<file path="src/rtl/execution_pipe.sv">
// RISC-V execute stage: combinational ALU, branch/jump resolution and a valid/ready output register.
// Define EXEC_MDU_EN to add the iterative multiply/divide unit and its FSM.
`ifndef EXEC_OP_DEFS
`define EXEC_OP_DEFS
`define ADD    6'd0
`define SUB    6'd1
`define SLL    6'd2
`define SLT    6'd3
`define SLTU   6'd4
`define XOR    6'd5
`define SRL    6'd6
`define SRA    6'd7
`define OR     6'd8
`define AND    6'd9
`define LUI    6'd10
`define JAL    6'd16
`define JALR   6'd17
`define MUL    6'd24
`define MULH   6'd25
`define MULHSU 6'd26
`define MULHU  6'd27
`define DIV    6'd28
`define DIVU   6'd29
`define REM    6'd30
`define REMU   6'd31
`endif

module execution_pipe #(
    parameter int XLEN   = 32,
    parameter int CTRL_W = 6
) (
    input  logic              clk,
    input  logic              rst_n,
    input  logic              flush,
    input  logic              in_valid,
    output logic              in_ready,
    input  logic [CTRL_W-1:0] ALU_Control,
    input  logic              branch_op,
    input  logic [2:0]        branch_funct3,
    input  logic [XLEN-1:0]   operand_A,
    input  logic [XLEN-1:0]   operand_B,
    input  logic [XLEN-1:0]   Rdata1,
    input  logic [XLEN-1:0]   Rdata2,
    input  logic [XLEN-1:0]   imm32,
    input  logic [XLEN-1:0]   PC,
    input  logic [4:0]        Rd,
    output logic              out_valid,
    input  logic              out_ready,
    output logic [XLEN-1:0]   ALU_result,
    output logic [XLEN-1:0]   Rdata2_out,
    output logic [4:0]        Rd_out,
    output logic              jump_flag,
    output logic [XLEN-1:0]   jump_target_PC,
    output logic              busy
);
    localparam int SH_W = $clog2(XLEN);
    localparam logic [XLEN-1:0] LINK_OFS = XLEN'(4);
    localparam logic [1:0] S_IDLE = 2'd0;

    logic [1:0]      state;
    logic            out_free, accept, alu_load, is_mdu;
    logic [XLEN-1:0] alu_res, jump_tgt, br_sum, jalr_sum;
    logic            jump_tk;
    logic            mdu_load;
    logic [XLEN-1:0] mdu_val, mdu_rdata2;
    logic [4:0]      mdu_rd;

    assign out_free = !out_valid || out_ready;
    assign in_ready = !flush && (state == S_IDLE) && out_free;
    assign accept   = in_valid && in_ready;
    assign alu_load = accept && !is_mdu;
    assign busy     = state != S_IDLE;

    // JAL/JALR produce the link address; codes not listed (including MDU codes) yield 0
    always_comb begin
        alu_res = '0;
        case (ALU_Control)
            `ADD:        alu_res = operand_A + operand_B;
            `SUB:        alu_res = operand_A - operand_B;
            `SLL:        alu_res = operand_A << operand_B[SH_W-1:0];
            `SLT:        alu_res = {{(XLEN-1){1'b0}}, $signed(operand_A) < $signed(operand_B)};
            `SLTU:       alu_res = {{(XLEN-1){1'b0}}, operand_A < operand_B};
            `XOR:        alu_res = operand_A ^ operand_B;
            `SRL:        alu_res = operand_A >> operand_B[SH_W-1:0];
            `SRA:        alu_res = $unsigned($signed(operand_A) >>> operand_B[SH_W-1:0]);
            `OR:         alu_res = operand_A | operand_B;
            `AND:        alu_res = operand_A & operand_B;
            `LUI:        alu_res = operand_B;
            `JAL, `JALR: alu_res = PC + LINK_OFS;
            default:     alu_res = '0;
        endcase
    end

    assign br_sum   = PC + imm32;
    assign jalr_sum = Rdata1 + imm32;

    always_comb begin
        jump_tk  = 1'b0;
        jump_tgt = '0;
        if (ALU_Control == `JAL) begin
            jump_tk  = 1'b1;
            jump_tgt = br_sum;
        end else if (ALU_Control == `JALR) begin
            jump_tk  = 1'b1;
            jump_tgt = {jalr_sum[XLEN-1:1], 1'b0};
        end else if (branch_op) begin
            jump_tgt = br_sum;
            case (branch_funct3)
                3'b000:  jump_tk = Rdata1 == Rdata2;
                3'b001:  jump_tk = Rdata1 != Rdata2;
                3'b100:  jump_tk = $signed(Rdata1) < $signed(Rdata2);
                3'b101:  jump_tk = $signed(Rdata1) >= $signed(Rdata2);
                3'b110:  jump_tk = Rdata1 < Rdata2;
                3'b111:  jump_tk = Rdata1 >= Rdata2;
                default: jump_tk = 1'b0;
            endcase
        end
    end

`ifdef EXEC_MDU_EN
    localparam logic [1:0] S_MUL = 2'd1, S_DIV = 2'd2, S_DONE = 2'd3;

    logic              is_mul, is_div, rem_op, div_sgn, div_zero, div_ovf, a_neg, b_neg;
    logic [XLEN-1:0]   a_mag, b_mag;
    logic              mul_hi, mul_a_sgn, mul_b_sgn, want_rem, q_neg, r_neg;
    logic [XLEN-1:0]   mul_a, mul_b, dq, dr, db, mdu_res, rd2_l;
    logic [4:0]        rd_l;
    logic [SH_W-1:0]   cnt;
    logic [2*XLEN-1:0] mul_ax, mul_bx, prod;
    logic [XLEN-1:0]   mul_res, nxt_q, nxt_r, q_fix, r_fix;
    logic [XLEN:0]     shifted, diff;

    assign is_mul   = ALU_Control inside {`MUL, `MULH, `MULHSU, `MULHU};
    assign is_div   = ALU_Control inside {`DIV, `DIVU, `REM, `REMU};
    assign is_mdu   = is_mul || is_div;
    assign rem_op   = (ALU_Control == `REM) || (ALU_Control == `REMU);
    assign div_sgn  = (ALU_Control == `DIV) || (ALU_Control == `REM);
    assign a_neg    = div_sgn && operand_A[XLEN-1];
    assign b_neg    = div_sgn && operand_B[XLEN-1];
    assign a_mag    = a_neg ? -operand_A : operand_A;
    assign b_mag    = b_neg ? -operand_B : operand_B;
    assign div_zero = operand_B == '0;
    assign div_ovf  = div_sgn && (operand_A == {1'b1, {(XLEN-1){1'b0}}}) && (operand_B == '1);

    // extending to 2*XLEN makes the modular product equal the exact signed/unsigned one
    assign mul_ax  = {{XLEN{mul_a_sgn && mul_a[XLEN-1]}}, mul_a};
    assign mul_bx  = {{XLEN{mul_b_sgn && mul_b[XLEN-1]}}, mul_b};
    assign prod    = mul_ax * mul_bx;
    assign mul_res = mul_hi ? prod[2*XLEN-1:XLEN] : prod[XLEN-1:0];

    // one restoring step: dividend bits shift out of dq into dr, quotient bits shift into dq
    assign shifted = {dr, dq[XLEN-1]};
    assign diff    = shifted - {1'b0, db};
    assign nxt_r   = diff[XLEN] ? shifted[XLEN-1:0] : diff[XLEN-1:0];
    assign nxt_q   = {dq[XLEN-2:0], !diff[XLEN]};
    assign q_fix   = q_neg ? -nxt_q : nxt_q;
    assign r_fix   = r_neg ? -nxt_r : nxt_r;

    // a finished multiply goes straight to the output register when it is free
    assign mdu_load   = ((state == S_MUL) || (state == S_DONE)) && out_free;
    assign mdu_val    = (state == S_MUL) ? mul_res : mdu_res;
    assign mdu_rdata2 = rd2_l;
    assign mdu_rd     = rd_l;

    always_ff @(posedge clk or negedge rst_n) begin
        if (!rst_n) begin
            state     <= S_IDLE;
            mul_a     <= '0;
            mul_b     <= '0;
            mul_hi    <= 1'b0;
            mul_a_sgn <= 1'b0;
            mul_b_sgn <= 1'b0;
            want_rem  <= 1'b0;
            q_neg     <= 1'b0;
            r_neg     <= 1'b0;
            dq        <= '0;
            dr        <= '0;
            db        <= '0;
            cnt       <= '0;
            mdu_res   <= '0;
            rd2_l     <= '0;
            rd_l      <= '0;
        end else if (flush) begin
            state <= S_IDLE;
        end else begin
            case (state)
                S_IDLE: if (accept && is_mdu) begin
                    rd_l     <= Rd;
                    rd2_l    <= Rdata2;
                    want_rem <= rem_op;
                    if (is_mul) begin
                        state     <= S_MUL;
                        mul_a     <= operand_A;
                        mul_b     <= operand_B;
                        mul_hi    <= ALU_Control != `MUL;
                        mul_a_sgn <= (ALU_Control == `MULH) || (ALU_Control == `MULHSU);
                        mul_b_sgn <= ALU_Control == `MULH;
                    end else if (div_zero) begin
                        state   <= S_DONE;
                        mdu_res <= rem_op ? operand_A : '1;
                    end else if (div_ovf) begin
                        state   <= S_DONE;
                        mdu_res <= rem_op ? '0 : operand_A;
                    end else begin
                        state <= S_DIV;
                        dq    <= a_mag;
                        dr    <= '0;
                        db    <= b_mag;
                        cnt   <= '0;
                        q_neg <= a_neg ^ b_neg;
                        r_neg <= a_neg;
                    end
                end
                S_MUL: begin
                    state   <= out_free ? S_IDLE : S_DONE;
                    mdu_res <= mul_res;
                end
                S_DIV: begin
                    dq  <= nxt_q;
                    dr  <= nxt_r;
                    cnt <= cnt + 1'b1;
                    if (cnt == SH_W'(XLEN - 1)) begin
                        state   <= S_DONE;
                        mdu_res <= want_rem ? r_fix : q_fix;
                    end
                end
                default: if (out_free) state <= S_IDLE;
            endcase
        end
    end
`else
    assign state      = S_IDLE;
    assign is_mdu     = 1'b0;
    assign mdu_load   = 1'b0;
    assign mdu_val    = '0;
    assign mdu_rdata2 = '0;
    assign mdu_rd     = '0;
`endif

    always_ff @(posedge clk or negedge rst_n) begin
        if (!rst_n) begin
            out_valid      <= 1'b0;
            ALU_result     <= '0;
            Rdata2_out     <= '0;
            Rd_out         <= '0;
            jump_flag      <= 1'b0;
            jump_target_PC <= '0;
        end else if (flush) begin
            out_valid <= 1'b0;
        end else if (alu_load) begin
            out_valid      <= 1'b1;
            ALU_result     <= alu_res;
            Rdata2_out     <= Rdata2;
            Rd_out         <= Rd;
            jump_flag      <= jump_tk;
            jump_target_PC <= jump_tgt;
        end else if (mdu_load) begin
            out_valid      <= 1'b1;
            ALU_result     <= mdu_val;
            Rdata2_out     <= mdu_rdata2;
            Rd_out         <= mdu_rd;
            jump_flag      <= 1'b0;
            jump_target_PC <= '0;
        end else if (out_ready) begin
            out_valid <= 1'b0;
        end
    end
endmodule

</file>
<file path="config.mk">
export PLATFORM = asap7
export DESIGN_NAME = execution_pipe
export DESIGN_NICKNAME = d
export VERILOG_FILES = /design/src/rtl/execution_pipe.sv
export SDC_FILE = /design/constraint.sdc
export NUM_CORES = 1
export LEC_CHECK = 0
export BUFFER_PORTS_ARGS = -buffer_cell BUFx2_ASAP7_75t_R
export CAP_MARGIN = 20
export CORE_MARGIN = 1
export CORE_UTILIZATION = 45
export CORNER = TC
export CTS_BUF_LIST = BUFx4_ASAP7_75t_R BUFx8_ASAP7_75t_R
export DETAILED_ROUTE_END_ITERATION = 16
export GPL_ROUTABILITY_DRIVEN = 0
export GPL_TIMING_DRIVEN = 0
export PLACE_DENSITY = 0.75
export SYNTH_ARGS = -nofsm -noshare
export SYNTH_HDL_FRONTEND = slang
export SYNTH_SLANG_ARGS = --single-unit
</file>
<file path="constraint.sdc">
# times in ps, capacitances in fF
create_clock -name clk -period 642 [get_ports clk]
set_input_delay 96.3 -clock clk [delete_from_list [all_inputs] [get_ports clk]]
set_output_delay 96.3 -clock clk [all_outputs]
set_load 5 [all_outputs]
</file>
==> results of run 1 <==
critical path: cells and delay by family:
family          cells  cell delay, ps
compound gates      7             241
fa+ha+maj           2              63
buf+inv             4             145
simple gates        2              84
stage by stage:
stage          utilization (%)  cells  total power, mW  hold WS [ps]
2_1_floorplan                -   2735            0.756          55.2
6_report                  50.3   3236             1.03          39.9
3_3_place_gp              49.8   3218            0.892          57.1
4_1_cts                   50.3   3236             1.03          40.8
5_1_grt                   50.3   3236             1.06          37.0
3_5_place_dp              49.9   3220            0.896          57.5
kinds of logic (layout without fill, tap and decap cells):
kind of cell | Yosys count | after routing | synth area share (%)
AO/OA/AOI/OAI | 945 | 945 | 36.2
XOR/XNOR | 256 | 256 | 13.7
adder cells (fa/ha/maj) | 118 | 118 | 5.28
buffers and inverters | 471 | 734 | 9.32
flip-flops | 103 | 103 | 13.1
other | 2 | 104 | 0.0293
AND/OR/NAND/NOR | 738 | 738 | 22.4
worst paths after layout:
path	startpoint	to	slack (ps)
max in group asynchronous	rst_n	ALU_result[27]	462
worst max-delay path	operand_B[0]	ALU_result[0]	54
worst min register to register	ALU_result[16]	ALU_result[16]	57
min in group clk	flush	out_valid	57
worst min-delay path	rst_n	Rdata2_out[6]	40
worst max register to register	out_valid	ALU_result[22]	251
cell usage in the layout (no fill, tap or decap), types with 49 or more instances in the layout:
| master | n |
|---|---|
| AO21x1 | 323 |
| DFFASRHQNx1 | 103 |
| MAJx2 | 114 |
| AND3x1 | 100 |
| XNOR2x2 | 116 |
| OAI21x1 | 60 |
| NAND2x1 | 123 |
| INVx1 | 252 |
| OR2x2 | 49 |
| AND2x2 | 257 |
| TIEHIx1 | 103 |
| XOR2x2 | 139 |
| AO221x1 | 93 |
| NOR2x1 | 86 |
| OA21x2 | 137 |
| BUFx2 | 438 |
| OA211x2 | 139 |
flip-flops by register name (all words and copies together), names as in the netlist:
register        cells
jump_target_PC     32
ALU_result         32
out_valid           1
jump_flag           1
Rdata2_out         32
Rd_out              5
area by class of cell:
| cell class | count | area (um^2) | share of cell area (%) |
|---|---|---|---|
| sequential | 103 | 39.0 | 11.8 |
| tie | 104 | 4.55 | 1.37 |
| clock inverter | 7 | 0.889 | 0.268 |
| timing repair buffer | 247 | 18.6 | 5.62 |
| inverter | 253 | 11.1 | 3.34 |
| clock buffer | 9 | 1.57 | 0.475 |
| multi-input combinational | 2057 | 232 | 70.0 |
| tap | 238 | 6.94 | 2.09 |
| buffer | 218 | 16.8 | 5.06 |
Yosys cell counts (all sizes together) (14+ instances only):
| master | count | area, um^2 |
|---|---|---|
| AND3 | 100 | 8.75 |
| AO31 | 14 | 3.27 |
| DFFASRHQN | 103 | 39.0 |
| AOI21 | 43 | 5.02 |
| AOI211 | 23 | 4.02 |
| MAJ | 114 | 15.0 |
| AND2 | 257 | 22.5 |
| AO21 | 325 | 28.5 |
| OA22 | 15 | 2.19 |
| AO22 | 27 | 3.54 |
| OA211 | 139 | 16.2 |
| OR2 | 50 | 4.40 |
| AOI22 | 18 | 2.62 |
| AND5 | 15 | 2.10 |
| INV | 253 | 11.1 |
| XNOR2 | 117 | 18.8 |
| AO32 | 19 | 2.22 |
| AO221 | 93 | 13.6 |
| OAI21 | 60 | 7.00 |
| BUF | 218 | 16.8 |
| OR3 | 42 | 3.67 |
| XOR2 | 139 | 22.3 |
| OA21 | 137 | 14.0 |
| NAND2 | 123 | 10.8 |
| AND4 | 23 | 2.41 |
| OR4 | 24 | 2.45 |
| NOR2 | 86 | 7.52 |
per-layer routing:
metal  part of all wire [%]  track usage (%)  vias to the layer above
M2                       30             32.6                    14821
M3                       46             30.1                     2675
M4                       17             4.88                      393
M6                        0                0                        2
M1                        -                -                     9920
M5                      6.2             5.82                        4
M7                    0.030                0                        -
power by group:
group	switching, mW	internal, mW
sequential	0.0118	0.199
clock	0.0778	0.0541
combinational	0.368	0.320
total	0.458	0.574
==> impl_metrics.csv, run 1 <==
group,metric,value,unit
finish,antenna_cells,0,
critical_path,r2r_cells,9,
sta,slew_headroom,62.5,%
critical_path,worstPathArrival,643,ps
detailed_routing,drt_iter0_markers,872,
logic_synthesis,synth_ff_type,"DFFASRHQNx1",
critical_path,worstPathRequired,697,ps
cts,clk-insertion-delay-late,61,ps
die,dieArea,771,um^2
detailed_routing,drt-vias-per-instance,8.60,
placement,post-place-ws,6.47,ps
detailed_routing,m4WireLength,1690,um
finish,fillCellCount,3715,
critical_path,cp_slowest_cell,"OR4x1",
sta,tns,0,ps
finish,design_area,331,um^2
sta,finalSetupViolations,0,
job,maxCapViolCount,0,
sta,grt_setup_unrepaired,"false",
logic_synthesis,postSynthAreaPerCell,0.114,um^2
sta,post-route-min-period,588,ps
critical_path,path_max_fanout,10,
logic_synthesis,yosysWarnings,1,
grt,grt_pass1_wl,14100,um
die,io-pin-count,317,
placement,placed_cell_area,329,um^2
cts,cts_setup_buffers,0,
cts,cts_resized,0,
grt,grt-ovfl-total,0,
detailed_routing,routedWlPerCell,3.09,um
placement,place_hpwl,8460,um
pwr,p_leak,251,nW
cts,cts_buffer_depth,2,
cts,postCtsHoldBufs,0,
cts,cts_sinks,103,
grt,grt_pass1_vias,23783,
detailed_routing,first_pass_iters,5,
finish,drive_gt1_share,49.6,%
sta,drv_slew,0,
logic_synthesis,async_flop_share,100,%
cts,cts_tree,"done",
detailed_routing,vias,27815,
detailed_routing,drtAntennaViolNets,0,
critical_path,path_class,"in -> reg",
sta,max_freq,1.70,GHz
critical_path,endpoint_kind,"flip-flop",
sta,worstMarginPinSlew,120,ps
cts,numCtsBuffers,9,
logic_synthesis,yosysSeqAreaShare,13.1,%
critical_path,critPathMaxStageDelay,52,ps
logic_synthesis,netlist_instances,2633,
die,rows,95,
hold_path,hold_class,"in -> async",
logic_synthesis,synth_cell_types,51,
sta,finalCritPeriodShare,91.5,%
detailed_routing,drc,0,
logic_synthesis,synthesis.area,299,um^2
grt,grt_usage,15.0,%
cts,h-tree-depth,3,
placement,portBuffers,245,
die,die_w,27.8,um
die,initial_core_util,45.3,%
detailed_routing,drt-m2-wl,3050,um
die,die_h,27.8,um
detailed_routing,drt_wl_total,10000,um
cts,path_clk_slew,21,ps
finish,nets,3209,
die,core-area,659,um^2
critical_path,crit_path_frequent_cell,"BUFx2",
status,status,"complete, no violations",
grt,grt_max_degree,42,
sta,setup_ws,54.3,ps
detailed_routing,wl_m3,4650,um
cts,cts_root_buf,"BUFx8",
sta,hold_viol,0,
pwr,power.density,3110,nW/um^2
pwr,ir_drop,1.47,mV
logic_synthesis,synth_seq_cells,103,
finish,area_delta_synth_final,10.9,%
sta,clock_skew,5.10,ps
critical_path,crit_chain,"BUFx3 > BUFx2 > BUFx2 > BUFx2 > AND2x2 > FAx1 > MAJx2 > OA211x2 > AO211x2 > AO32x1 > AO21x1 > AO21x1 > AOI221x1 > OR4x1 > AO22x1",
critical_path,worstSetupStartpointType,"input pin",
Power figures use the tool's default switching activity.
==> run 2, diff against run 1 <==
--- a/config.mk
+++ b/config.mk
@@ -11,9 +11,9 @@
 export CORE_UTILIZATION = 45
 export CORNER = TC
 export CTS_BUF_LIST = BUFx4_ASAP7_75t_R BUFx8_ASAP7_75t_R
+export CTS_CLUSTER_SIZE = 12
 export DETAILED_ROUTE_END_ITERATION = 16
 export GPL_ROUTABILITY_DRIVEN = 0
-export GPL_TIMING_DRIVEN = 0
 export PLACE_DENSITY = 0.75
 export SYNTH_ARGS = -nofsm -noshare
 export SYNTH_HDL_FRONTEND = slang
==> constraint.sdc (replaced) <==
# times in ps, capacitances in fF
create_clock -name clk -period 661 [get_ports clk]
set_input_delay 99.15 -clock clk [delete_from_list [all_inputs] [get_ports clk]]
set_output_delay 99.15 -clock clk [all_outputs]
set_load 5 [all_outputs]
==> run 2 against run 1 <==
Compared with the run above: clock-buffer cell count is the same; sequential power fell by 3%; first-iteration DRC count decreased by 2.3%; critical path depth is 3 lower; routed wire length shrank 8.0%; non-clock buffer count down 120; largest cell class unchanged; largest power group unchanged.
==> impl_metrics.csv, run 2 (synthesis results as in run 1) <==
group,metric,value,unit
finish,area_delta_synth_final,7.81,%
cts,cts_tree,"done",
grt,grt_usage,13.8,%
critical_path,path_max_fanout,92,
sta,grt_setup_unrepaired,"false",
critical_path,endpoint_kind,"flip-flop",
critical_path,cp_slowest_cell,"BUFx10",
die,die_h,27.8,um
sta,max_freq,2.04,GHz
sta,slew_headroom,24.4,%
cts,clk-insertion-delay-late,61,ps
cts,cts_buffer_depth,2,
detailed_routing,drt_wl_total,9210,um
grt,grt_max_degree,104,
critical_path,crit_chain,"BUFx3 > BUFx10 > NAND2x1 > OA211x2 > AO21x1 > AO21x1 > OAI22x1 > AO33x2 > OR4x1 > AO21x1 > AO221x1 > OA21x2",
detailed_routing,drt-m2-wl,2950,um
finish,antenna_cells,0,
cts,postCtsHoldBufs,0,
detailed_routing,highest_layer,"M7",
pwr,power.density,3070,nW/um^2
critical_path,worstPathRequired,715,ps
critical_path,crit_path_frequent_cell,"AO21x1",
cts,path_clk_slew,21,ps
detailed_routing,drt_iter0_markers,852,
pwr,p_leak,240,nW
cts,h-tree-depth,3,
sta,drv_slew,0,
cts,cts_resized,0,
finish,final_common_cell,"AO21x1",
sta,finalCritPeriodShare,74.3,%
hold_path,hold_class,"reg -> reg",
cts,cts_sinks,103,
die,rows,95,
cts,cts_root_buf,"BUFx8",
detailed_routing,wl_m3,4220,um
detailed_routing,routedWlPerCell,2.96,um
die,dieArea,771,um^2
sta,hold_viol,0,
die,io-pin-count,317,
detailed_routing,drt-vias-per-instance,8.59,
critical_path,critPathMaxStageDelay,55,ps
finish,design_area,322,um^2
finish,top_regs,"ALU_result x32, Rdata2_out x32, jump_target_PC x32",
finish,nets,3089,
detailed_routing,m4WireLength,1470,um
pwr,ir_drop,1.48,mV
critical_path,path_class,"in -> reg",
detailed_routing,drtAntennaViolNets,0,
sta,tns,0,ps
critical_path,path_buf_inv,2,
detailed_routing,drc,0,
sta,worstMarginPinSlew,242,ps
die,die_w,27.8,um
grt,grt_pass1_wl,13200,um
detailed_routing,vias,26761,
critical_path,worstPathArrival,545,ps
sta,finalSetupViolations,0,
detailed_routing,first_pass_iters,5,
placement,placed_cell_area,320,um^2
cts,cts_setup_buffers,0,
sta,clock_skew,4.94,ps
finish,final_cell_mix,"AO21x1, BUFx2, AND2x2",
placement,place_hpwl,7450,um
die,initial_core_util,45.3,%
critical_path,critical-path-top-delay-family,"compound AO/OA/AOI/OAI gates",
grt,grt_pass1_vias,22577,
finish,drive_gt1_share,47.6,%
sta,post-route-min-period,491,ps
critical_path,worstSetupStartpointType,"input pin",
die,core-area,659,um^2
placement,portBuffers,315,
cts,numCtsBuffers,9,
job,maxCapViolCount,0,
grt,grt-ovfl-total,0,
status,status,"complete, no violations",
-- run 2: changes by cell type in the layout (fill, tap and decap cells not counted), moves of 2 or more --
cell	before	now
BUFx2	438	313
BUFx3	15	28
INVx1	252	249
BUFx4	2	0
BUFx6f	5	3
BUFx8	11	9
INVx2	3	5
INVx6	0	2
-- run 2: layout make-up --
type	instances	area, um^2
fillers	3715	337
multi-input cells	2057	232
flip-flops and latches	103	39.0
repair buffers	345	25.9
inverters	253	11.1
well taps	238	6.94
tie cells	104	4.55
clock buffers	9	1.57
clock inverters	7	1.18
-- run 2: per-stage QoR --
| step | worst slack (ps) | hold slack [ps] | cells | utilization, % | power (mW) |
|---|---|---|---|---|---|
| final | 170 | 57.3 | 3116 | 48.9 | 0.990 |
| after global routing | 173 | 53.7 | 3116 | 48.9 | 1.02 |
| after CTS | 188 | 55.1 | 3116 | 48.9 | 0.988 |
| after detailed placement | 119 | 57.7 | 3100 | 48.5 | 0.855 |
| after global placement | 120 | 57.2 | 3100 | 48.5 | 0.852 |
| after floorplan | 95.1 | 55.2 | 2735 | - | 0.734 |
-- run 2: power by group --
group / leakage [nW] / internal [mW] / switching (mW)
clock: 3.17 / 0.0543 / 0.0801
combinational: 219 / 0.302 / 0.348
sequential: 18.1 / 0.194 / 0.0115
-- run 2: worst paths after layout --
check	startpoint	to	slack (ps)	depth (start not counted)
setup / recovery	operand_B[0]	ALU_result[23]	170	12
hold / removal	ALU_result[5]	ALU_result[5]	57	1
setup reg to reg	out_valid	ALU_result[4]	264	9
hold reg to reg	ALU_result[5]	ALU_result[5]	57	1
max in group asynchronous	rst_n	ALU_result[20]	532	2
min in group asynchronous	rst_n	Rdata2_out[5]	60	2
-- run 2: layer usage --
metal | up-vias | global-route usage, %
M7 | - | 0.145
M5 | 6 | 5.35
M1 | 9681 | -
M3 | 2336 | 26.7
M2 | 14479 | 31.4
M4 | 257 | 4.19
M6 | 2 | 0
==> run 3, diff against run 2 <==
--- a/config.mk
+++ b/config.mk
@@ -14,7 +14,7 @@
 export CTS_CLUSTER_SIZE = 12
 export DETAILED_ROUTE_END_ITERATION = 16
 export GPL_ROUTABILITY_DRIVEN = 0
-export PLACE_DENSITY = 0.75
+export PLACE_DENSITY = 0.78
 export SYNTH_ARGS = -nofsm -noshare
 export SYNTH_HDL_FRONTEND = slang
 export SYNTH_SLANG_ARGS = --single-unit
==> constraint.sdc (replaced) <==
# times in ps, capacitances in fF
create_clock -name clk -period 401 [get_ports clk]
set_input_delay 60.15 -clock clk [delete_from_list [all_inputs] [get_ports clk]]
set_output_delay 60.15 -clock clk [all_outputs]
set_load 5 [all_outputs]
==> run 3 against run 2 <==
Compared with the run above: global-route usage increased by 0.79 points; design area increased by 10%; sequential share of layout area decreased by 1.1 points; largest cell class unchanged; register-to-register slack got worse by 230 ps; first-iteration DRC count decreased by 4.7%; critical path type unchanged; clock skew increased by 2.4 ps; routed wire length increased by 5.3%; via count increased by 6.2%; sequential cell count unchanged; die area unchanged; total power increased by 76%.
==> impl_metrics.csv, run 3 (synthesis results as in run 1) <==
group,metric,value,unit
die,die_h,27.8,um
cts,cts_setup_buffers,0,
finish,final_common_cell,"BUFx3",
critical_path,worstSetupStartpointType,"input pin",
finish,drive_gt1_share,53.4,%
detailed_routing,drtAntennaViolNets,0,
critical_path,endpoint_kind,"flip-flop",
sta,max_freq,2.54,GHz
cts,h-tree-depth,3,
cts,path_clk_slew,20,ps
sta,holdWs,11.7,ps
placement,place_hpwl,8270,um
cts,clk-insertion-delay-late,63,ps
detailed_routing,first_pass_iters,4,
pwr,power.density,4900,nW/um^2
placement,portBuffers,315,
critical_path,regToRegSetupSlack,31,ps
critical_path,path_buf_inv,3,
critical_path,critPathMaxStageDelay,41,ps
critical_path,critical-path-top-delay-family,"compound AO/OA/AOI/OAI gates",
grt,grt_usage,14.6,%
grt,grt_max_degree,74,
die,rows,95,
sta,tns,0,ps
sta,drv_slew,0,
cts,numCtsBuffers,9,
detailed_routing,drt-m2-wl,2970,um
detailed_routing,drc,0,
detailed_routing,highest_layer,"M7",
cts,postCtsHoldBufs,0,
grt,grt_pass1_vias,24747,
critical_path,cp_slowest_cell,"OA211x2",
critical_path,crit_path_frequent_cell,"OA211x2",
critical_path,crit_chain,"BUFx2 > BUFx3 > NAND2x2 > INVx2 > FAx1 > OAI21x1 > AO221x1 > OA211x2 > AO21x2 > AO21x1 > OA211x2 > OA21x2 > OA211x2 > OA31x2",
detailed_routing,routedWlPerCell,2.80,um
cts,cts_tree,"done",
pwr,ir_drop,3.01,mV
finish,antenna_cells,0,
cts,cts_root_buf,"BUFx8",
cts,cts_sinks,103,
finish,fillCellCount,3583,
finish,fin_util,53.9,%
hold_path,hold_class,"in -> async",
finish,area_delta_synth_final,18.8,%
sta,slew_headroom,54.9,%
detailed_routing,wl_m3,4350,um
pwr,p_leak,286,nW
job,maxCapViolCount,0,
detailed_routing,m4WireLength,1850,um
sta,clock_skew,7.30,ps
die,initial_core_util,45.3,%
cts,cts_resized,0,
finish,top_regs,"ALU_result x32, Rdata2_out x32, jump_target_PC x32",
die,core-area,659,um^2
finish,nets,3437,
grt,grt-ovfl-total,0,
finish,final_cell_mix,"BUFx3, AO21x1, BUFx2",
finish,multi_input_area,232,um^2
finish,seq_area,39.0,um^2
sta,finalSetupViolations,0,
sta,worstMarginPinSlew,144,ps
die,dieArea,771,um^2
grt,grt_pass1_wl,14000,um
sta,grt_setup_unrepaired,"false",
critical_path,worstPathArrival,446,ps
placement,dpl.cell_count,3448,
sta,finalCritPeriodShare,98.4,%
cts,cts_buffer_depth,2,
die,die_w,27.8,um
detailed_routing,vias,28411,
sta,post-route-min-period,394,ps
status,status,"complete, no violations",
finish,fin_cells,3464,
detailed_routing,drt_iter0_markers,812,
detailed_routing,drt_wl_total,9700,um
sta,hold_viol,0,
pwr,power,1.74,mW
detailed_routing,drt-vias-per-instance,8.20,
critical_path,path_max_fanout,7,
critical_path,worstPathRequired,453,ps
critical_path,path_class,"in -> reg",
die,io-pin-count,317,
==> run 3: path summary, 6_finish.rpt <==
kind / to / depth (start not counted) / from
min in group clk: out_valid / 3 / flush
worst max register to register: ALU_result[22] / 9 / out_valid
worst min-delay path: Rdata2_out[4] / 1 / rst_n
worst max-delay path: ALU_result[30] / 14 / operand_A[0]
max in group asynchronous: jump_target_PC[28] / 2 / rst_n
worst min register to register: ALU_result[31] / 1 / ALU_result[31]
==> run 3: metrics by stage <==
stage	setup slack (ps)	cell area, um^2
floorplan	-61.4	305
global placement	-45.5	353
detailed placement	-49.3	353
CTS	14.3	355
global route	3.80	355
finish	6.56	355
==> run 3: area by class of cell <==
| cell class | instances | share of cell area (%) |
|---|---|---|
| clock buffer | 11 | 0.521 |
| clock inverter | 5 | 0.197 |
| inverter | 253 | 3.15 |
| multi-input combinational | 2057 | 65.4 |
| sequential | 103 | 11.0 |
| tap | 238 | 1.95 |
| tie | 104 | 1.28 |
| timing repair buffer | 693 | 16.5 |
==> run 3: power breakdown <==
group	internal (mW)	switching (mW)	total [mW]
registers	0.319	0.0189	0.338
logic	0.581	0.609	1.19
clock network	0.0967	0.117	0.214
==> run 3: per-layer routing <==
| metal | vias up | GRT usage, % |
|---|---|---|
| M6 | 4 | 0.0161 |
| M1 | 10376 | - |
| M5 | 23 | 4.89 |
| M7 | - | 0.225 |
| M3 | 2623 | 28.0 |
| M4 | 295 | 6.69 |
| M2 | 15090 | 32.1 |
